### src/rtl/mult_sequencer.sv
// Shift-add multiplier sequencer for the CPU mult instruction: one multiplier bit per clock.
// Optional MULT_EARLY_EXIT_EN ends the run once the remaining multiplier bits are all zero.
module mult_sequencer #(
    parameter int WIDTH = 8
) (
    input  logic             CLK,
    input  logic             RESET_N,
    input  logic             start,
    input  logic             abort,
    input  logic [WIDTH-1:0] data1,
    input  logic [WIDTH-1:0] data2,
    output logic             stall,
    output logic             done,
    output logic [WIDTH-1:0] result,
    output logic [WIDTH-1:0] result_hi,
    output logic             ovf
);

    localparam int CW = $clog2(WIDTH);

    typedef enum logic [1:0] {
        IDLE = 2'd0,
        RUN  = 2'd1,
        DONE = 2'd2
    } state_t;

    state_t             state_q;
    logic [2*WIDTH-1:0] mcand_q;
    logic [WIDTH-1:0]   mplier_q;
    logic [2*WIDTH-1:0] acc_q;
    logic [CW-1:0]      cnt_q;
    logic [WIDTH-1:0]   result_q;
    logic [WIDTH-1:0]   result_hi_q;
    logic               ovf_q;

    logic [2*WIDTH-1:0] acc_d;
    logic [WIDTH-1:0]   mplier_d;
    logic               last_iter;

    assign acc_d    = acc_q + (mplier_q[0] ? mcand_q : '0);
    assign mplier_d = mplier_q >> 1;

`ifdef MULT_EARLY_EXIT_EN
    assign last_iter = (cnt_q == CW'(WIDTH-1)) || (mplier_d == '0);
`else
    assign last_iter = (cnt_q == CW'(WIDTH-1));
`endif

    // The start cycle itself stalls so the PC never advances past the mult.
    assign stall     = (state_q == RUN) || (start && (state_q != RUN) && !abort);
    assign done      = (state_q == DONE);
    assign result    = result_q;
    assign result_hi = result_hi_q;
    assign ovf       = ovf_q;

    always_ff @(posedge CLK or negedge RESET_N) begin
        if (!RESET_N) begin
            state_q     <= IDLE;
            mcand_q     <= '0;
            mplier_q    <= '0;
            acc_q       <= '0;
            cnt_q       <= '0;
            result_q    <= '0;
            result_hi_q <= '0;
            ovf_q       <= 1'b0;
        end else if (abort) begin
            state_q <= IDLE;
        end else begin
            case (state_q)
                IDLE, DONE: begin
                    if (start) begin
                        mcand_q  <= {{WIDTH{1'b0}}, data1};
                        mplier_q <= data2;
                        acc_q    <= '0;
                        cnt_q    <= '0;
                        state_q  <= RUN;
                    end else begin
                        state_q <= IDLE;
                    end
                end
                RUN: begin
                    acc_q    <= acc_d;
                    mcand_q  <= mcand_q << 1;
                    mplier_q <= mplier_d;
                    cnt_q    <= cnt_q + 1'b1;
                    if (last_iter) begin
                        // Results take the sum including this final iteration's add.
                        result_q    <= acc_d[WIDTH-1:0];
                        result_hi_q <= acc_d[2*WIDTH-1:WIDTH];
                        ovf_q       <= |acc_d[2*WIDTH-1:WIDTH];
                        state_q     <= DONE;
                    end
                end
                default: state_q <= IDLE;
            endcase
        end
    end

endmodule

### config.mk
export PLATFORM = ihp-sg13g2
export DESIGN_NAME = mult_sequencer
export DESIGN_NICKNAME = d
export VERILOG_FILES = /design/src/rtl/mult_sequencer.sv
export SDC_FILE = /design/constraint.sdc
export NUM_CORES = 1
export LEC_CHECK = 0
export ABC_AREA = 1
export BUFFER_PORTS_ARGS = -buffer_cell sg13g2_buf_4
export CORE_MARGIN = 24
export CORE_UTILIZATION = 45
export CTS_CLUSTER_DIAMETER = 100
export DETAILED_ROUTE_END_ITERATION = 10
export GPL_TIMING_DRIVEN = 0
export PLACE_DENSITY = 0.68
export SKIP_CTS_REPAIR_TIMING = 1
export SLEW_MARGIN = 20
export SYNTH_ARGS = -nofsm -noshare
export SYNTH_HDL_FRONTEND = slang
export SYNTH_SLANG_ARGS = --single-unit
### constraint.sdc
create_clock -name CLK -period 1.8 [get_ports CLK]
set_clock_uncertainty 0.2 [all_clocks]
set_input_delay 0.09 -clock CLK [delete_from_list [all_inputs] [get_ports CLK]]
set_output_delay 0.09 -clock CLK [all_outputs]
set_load 0.02 [all_outputs]
==> run summary, run 1 <==
first-pass GRT wire length = 18,900 um
Crit path largest cell delay = 0.20 ns
largest net degree at the start of global routing = 17
Tmin final = 2.22 ns
Yosys top cell by area = dfrbpq_1
DR vias = 3,012
status = finished, violations left
CP dominant cell by count = nand2_2
final wirelength = 12,800 um
antenna cell count = 0
Total GRT Usage = 6.56%
final net count = 530
setup slack, reg-to-reg = -0.42 ns
Setup WS pre-CTS = -0.616 ns
Unique masters post-synth = 18
htree depth = 4
PwrDens = 619 nW/um^2
Final Total Pwr = 4.72 mW
Inst Count DP = 453
yosys warns = 1
Arr. time, crit path = 2.24 ns
core area = 12,400 um^2
Num Clock Sinks = 62
slowest CP cell = dfrbpq_2
gr ovfl total = 0
Yosys reg bits = 62
worst slew pin tran = 0.258 ns
fmax = 451 MHz
CTS tree = done
placed cell area = 6550 um^2
setup tns final = -4.01 ns
Setup crit end kind = flop
RSZ-0062 raised after global routing = yes
worst hold slack = 0.0869 ns
drt pass-1 iters = 4
clk buf depth = 2
die area = 26,100 um^2
Metal2 GRT Util = 16.6%
Setup WS post-layout = -0.418 ns
fin crit share = 123%
critical path class = flop to flop
vias in the first global route = 2,932
GR Util Metal4 = 0.0692%
WL per Instance = 24.4 um
fin cells = 523
# Taps = 0
Multi-input gate area = 2480 um^2
Synth area leaders = dfrbpq_1 52%, o21ai_1 11%, nand2_1 8.5%
failing checks = fanout limit, setup timing
fin area = 7620 um^2
DRC violations left = 0
Post-Syn Nets = 408
Post-DRT Antenna Nets = 0
final setup fails = 19
maxcap violations = 0
Clock Latency Late Sink = 0.34 ns
Pins Over Slew Limit = 0
register area = 3040 um^2
post-synth top area share = 52.4%
Avg Cell Area, Syn = 14.9 um^2
CP Launch Type = flop
Clock transition at path regs = 0.03 ns
Boundary Pins = 39
Rel. slew slack = 89.7%
hpwl dp = 9320 um
via-per-instance ratio = 5.76
Seq/Total Area, Yosys = 52.4%
proportion of layout cells with a drive suffix above 1 = 20.1%
starting density of the core = 46.6%
1st-iter DRT viols = 171
Final Hold Vio Count = 0
Worst Path Required = 1.83 ns
initial antenna violation count = 0
Cell Chain, Critical Path = buf_8 > buf_8 > a21oi_2 > o21ai_1 > nand2_1 > nand2_2 > nand2_2 > nand2_2 > nand2_2 > nand2_2 > nand2_2 > nand3_1 > nand3_1 > nand2_2 > buf_1 > xnor2_1 > nor2_1 > nand2_1 > nor2_1 > nand2_1 > nor2_2 > nand2_2 > nor2_2 > nor2b_1
Syn Std Cell Area = 5790 um^2
Root Driver = buf_4
worst hold path type = flop to flop
final core occ = 61.4%
critical path fanouts, max = 8
Core Rows = 29
leakage power = 343 nW
Metal3 Usage GRT = 10.3%
max-fanout violation count = 1
synthesis-to-finish area growth = 31.6%
PortBufs = 38
Worst VDD drop = 8.13 mV
Placer Congestion = 0.475
die span in x = 161 um
GRT busiest layer = Metal2
Post-Syn Instances = 388
Layout fillers = 702
Num CTS Buffers = 17
Die Height = 161 um
## logic make-up (layout without fill, tap and decap cells)
| family | Yosys count | after routing | share of synthesized area [%] |
|---|---|---|---|
| flops | 62 | 62 | 52.4 |
| compound gates | 97 | 97 | 15.2 |
| simple gates | 158 | 158 | 22.4 |
| mux | 1 | 1 | 0.313 |
| buf+inv | 55 | 190 | 5.89 |
| xor+xnor | 15 | 15 | 3.76 |
## where the power goes
group	switching (mW)	internal, mW	total (mW)
Clock	0.427	0.754	1.18
Combinational	0.579	0.478	1.06
Sequential	0.142	2.34	2.48
## synth_stat cells
cell type	number
nand2_1	68
nor3_1	8
nor2_2	2
inv_1	41
buf_8	1
dfrbpq_1	62
xnor2_1	11
nor2b_1	11
a21oi_1	25
nand4_1	1
nand3_1	13
nand2_2	14
buf_1	13
nor2_1	24
nand2b_1	17
mux2_1	1
o21ai_1	72
xor2_1	4
## cell usage in the layout (no fill, tap or decap), types with 3 or more instances in the layout
master and instances:
inv_1 43, o21ai_1 72, nor2_2 4, dfrbpq_1 59
nand3_1 13, a21oi_2 3, nand2_1 57, xnor2_1 11
buf_4 41, buf_8 19, nor2b_1 9, buf_2 8
nand2b_1 17, dlygate4sd3_1 19, xor2_1 4, dfrbpq_2 3
a21oi_1 22, buf_1 60, nor3_1 8, nor2_1 22
nand2_2 25
## flip-flops by register name (all words and copies together), names as in the netlist
| register | cells |
|---|---|
| acc_q | 16 |
| state_q | 2 |
| mplier_q | 8 |
| cnt_q | 3 |
| result_hi | 8 |
| ovf | 1 |
| result | 8 |
| mcand_q | 16 |
## final timing paths
check / start / to / cells past startpoint
max: mplier_q[0] / ovf / 24
min: mplier_q[6] / mplier_q[6] / 2
max reg2reg: mplier_q[0] / ovf / 24
min reg2reg: mplier_q[6] / mplier_q[6] / 2
max in group asynchronous: RESET_N / mcand_q[7] / 5
min in group asynchronous: RESET_N / result[5] / 3
## worst max-delay path, delay by kind of cell, from the launching register on
family,cells,cell delay (ns)
AND/OR/NAND/NOR,18,1.16
AO/OA/AOI/OAI,2,0.23
buffers and inverters,3,0.22
flip-flops,1,0.20
XOR/XNOR,1,0.09
## layer usage
metal,vias up,share of wire (%),routed length (um)
Metal1,1566,-,-
Metal2,1367,55,7050
Metal3,75,42,5410
Metal4,4,2.2,280
Metal5,-,0.23,30
## cell type report
| class | count | share of cell area [%] |
|---|---|---|
| timing repair buffer | 103 | 16.5 |
| clock inverter | 2 | 0.143 |
| buffer | 14 | 1.55 |
| multi-input combinational | 271 | 32.6 |
| clock buffer | 30 | 6.38 |
| sequential | 62 | 39.9 |
| inverter | 41 | 2.93 |
(Power assumes the default switching activity.)
==> run 2: changes to the inputs <==
--- a/config.mk
+++ b/config.mk
@@ -10,9 +10,11 @@
 export CORE_MARGIN = 24
 export CORE_UTILIZATION = 45
 export CTS_CLUSTER_DIAMETER = 100
+export CTS_CLUSTER_SIZE = 5
 export DETAILED_ROUTE_END_ITERATION = 10
 export GPL_TIMING_DRIVEN = 0
 export PLACE_DENSITY = 0.68
+export SETUP_SLACK_MARGIN = 0.02
 export SKIP_CTS_REPAIR_TIMING = 1
 export SLEW_MARGIN = 20
 export SYNTH_ARGS = -nofsm -noshare
==> run 2 against run 1 <==
The flow still finishes with violations (fanout limit, setup timing). Via count decreased by 0.40%. Wire length increased by 0.10%. Critical path depth unchanged. Die area unchanged. Cell count unchanged. First-iteration DRC count increased by 0.58%. Register-to-register slack about the same. Worst setup slack improved by 0.00074 ns. Count of clock-buffer cells in the layout unchanged. Cell area increased by 0.12%. Core utilization increased by 0.073 points.
==> run summary, run 2 (synthesized netlist as in run 1, its figures left out) <==
Worst Setup EP = ovf
Layout fillers = 701 (-0.14%)
most frequent cells in the layout = 72 x o21ai_1, 60 x buf_1, 59 x dfrbpq_1
worst hold path type = flop to flop
PwrDens = 618 nW/um^2 (-0.20%)
CP Launch Type = flop
CP startpoint = mplier_q[0]
RSZ-0062 raised after global routing = yes
final wirelength = 12,800 um (+0.10%)
setup slack, reg-to-reg = -0.42 ns (about the same)
Placer Congestion = 0.475 (unchanged)
Rel. slew slack = 89.8% (+0.12 points)
max-fanout violation count = 1 (unchanged)
clk buf depth = 2 (unchanged)
fin cells = 523 (unchanged)
Worst Reg2Reg Path Length in Cells = 24 (unchanged)
fmax = 451 MHz (about the same)
final core occ = 61.5% (+0.073 points)
first-pass GRT wire length = 18,900 um (unchanged)
synthesis-to-finish area growth = 31.8%
Arr. time, crit path = 2.24 ns (about the same)
leakage power = 343 nW (about the same)
core area = 12,400 um^2 (unchanged)
Num Clock Sinks = 62 (unchanged)
1st-iter DRT viols = 172 (+0.58%)
Clock transition at path regs = 0.03 ns (about the same)
maxcap violations = 0 (unchanged)
Worst VDD drop = 8.14 mV (about the same)
Setup crit end kind = flop
commonest non-fill, non-tap cell in the layout = o21ai_1
Total GRT Usage = 6.56% (unchanged)
Die Height = 161 um (unchanged)
Core Rows = 29 (unchanged)
R2R Path End = ovf
largest net degree at the start of global routing = 17 (unchanged)
initial antenna violation count = 0 (unchanged)
Clock Latency Late Sink = 0.34 ns (about the same)
Num CTS Buffers = 17 (unchanged)
htree depth = 4 (unchanged)
die span in x = 161 um (unchanged)
DRC violations left = 0 (unchanged)
Tmin final = 2.22 ns (-0.000744 ns)
Worst Path Required = 1.83 ns (about the same)
worst slew pin tran = 0.255 ns (-0.00311 ns)
Inst Count DP = 453 (unchanged)
Root Driver = buf_4
leading registers by flop count = acc_q: 16 flops, mcand_q: 16 flops
antenna cell count = 0 (unchanged)
failing checks = fanout limit, setup timing
die area = 26,100 um^2 (unchanged)
WL per Instance = 24.4 um (+0.10%)
hpwl dp = 9320 um (unchanged)
PortBufs = 38 (unchanged)
drt pass-1 iters = 4 (unchanged)
final setup fails = 18 (-1)
via-per-instance ratio = 5.74 (-0.40%)
DR vias = 3,000 (-0.40%)
fin crit share = 123% (about the same)
RR Startpoint = mplier_q[0]
Setup WS pre-CTS = -0.616 ns (unchanged)
Post-DRT Antenna Nets = 0 (unchanged)
CTS tree = done
status = finished, violations left
proportion of layout cells with a drive suffix above 1 = 20.3% (+0.19 points)
gr ovfl total = 0 (unchanged)
Boundary Pins = 39 (unchanged)
# Taps = 0 (unchanged)
Final Hold Vio Count = 0 (unchanged)
starting density of the core = 46.6% (unchanged)
critical path fanouts, max = 8 (unchanged)
vias in the first global route = 2,932 (unchanged)
final net count = 530 (unchanged)
worst hold slack = 0.0870 ns (+0.0000152 ns)
Setup WS post-layout = -0.417 ns (+0.000744 ns)
Pins Over Slew Limit = 0 (unchanged)
critical path class = flop to flop
-- run 2: worst max-delay path, stage by stage, from the launching register on --
cell,delay [ns]
dfrbpq_2,0.20
buf_8,0.07
buf_8,0.07
a21oi_2,0.06
o21ai_1,0.17
nand2_1,0.13
nand2_2,0.06
nand2_2,0.05
nand2_2,0.05
nand2_2,0.05
nand2_2,0.04
nand2_2,0.05
nand3_1,0.06
nand3_1,0.11
nand2_2,0.06
buf_1,0.08
xnor2_1,0.09
nor2_1,0.09
nand2_1,0.07
nor2_1,0.07
nand2_1,0.07
nor2_2,0.07
nand2_2,0.06
nor2_2,0.05
nor2b_1,0.03
-- run 2: stage by stage --
stage | setup TNS [ns] | instance area [um^2] | total power [mW]
after floorplan | -0.348 | 5810 | 3.05
after global placement | -5.10 | 6360 | 3.38
after detailed placement | -11.40 | 6550 | 3.45
after CTS | -12.45 | 7050 | 4.63
after global routing | -6.23 | 7630 | 4.93
final | -3.98 | 7630 | 4.71
-- run 2: area by class of cell --
cell class | instances | area, um^2 | area share, %
multi-input combinational | 271 | 2490 | 32.6
clock buffer | 30 | 486 | 6.37
sequential | 62 | 3040 | 39.9
clock inverter | 2 | 10.9 | 0.143
timing repair buffer | 103 | 1260 | 16.5
inverter | 41 | 223 | 2.92
buffer | 14 | 118 | 1.55
-- run 2: metal layers --
metal	GRT usage, %	routed length, um
Metal5	0	44
Metal3	10.3	5390
Metal2	16.6	6980
Metal4	0.0692	371
-- run 2: worst min-delay path by stage --
| stage | start | end | slack, ns | cells past startpoint |
|---|---|---|---|---|
| floorplan | RESET_N | acc_q[0] | -0.01 | 0 |
| global placement | data2[7] | mplier_q[7] | 0.06 | 3 |
| detailed placement | data1[0] | mcand_q[0] | 0.07 | 3 |
| CTS | data1[0] | mcand_q[0] | -0.28 | 3 |
| global route | mplier_q[2] | mplier_q[2] | 0.11 | 2 |
| finish | mplier_q[6] | mplier_q[6] | 0.09 | 2 |
-- run 2: report_power, final --
| group | internal, mW | switching [mW] |
|---|---|---|
| sequential | 2.34 | 0.142 |
| combinational | 0.478 | 0.579 |
| clock | 0.754 | 0.423 |
| total | 3.57 | 1.14 |
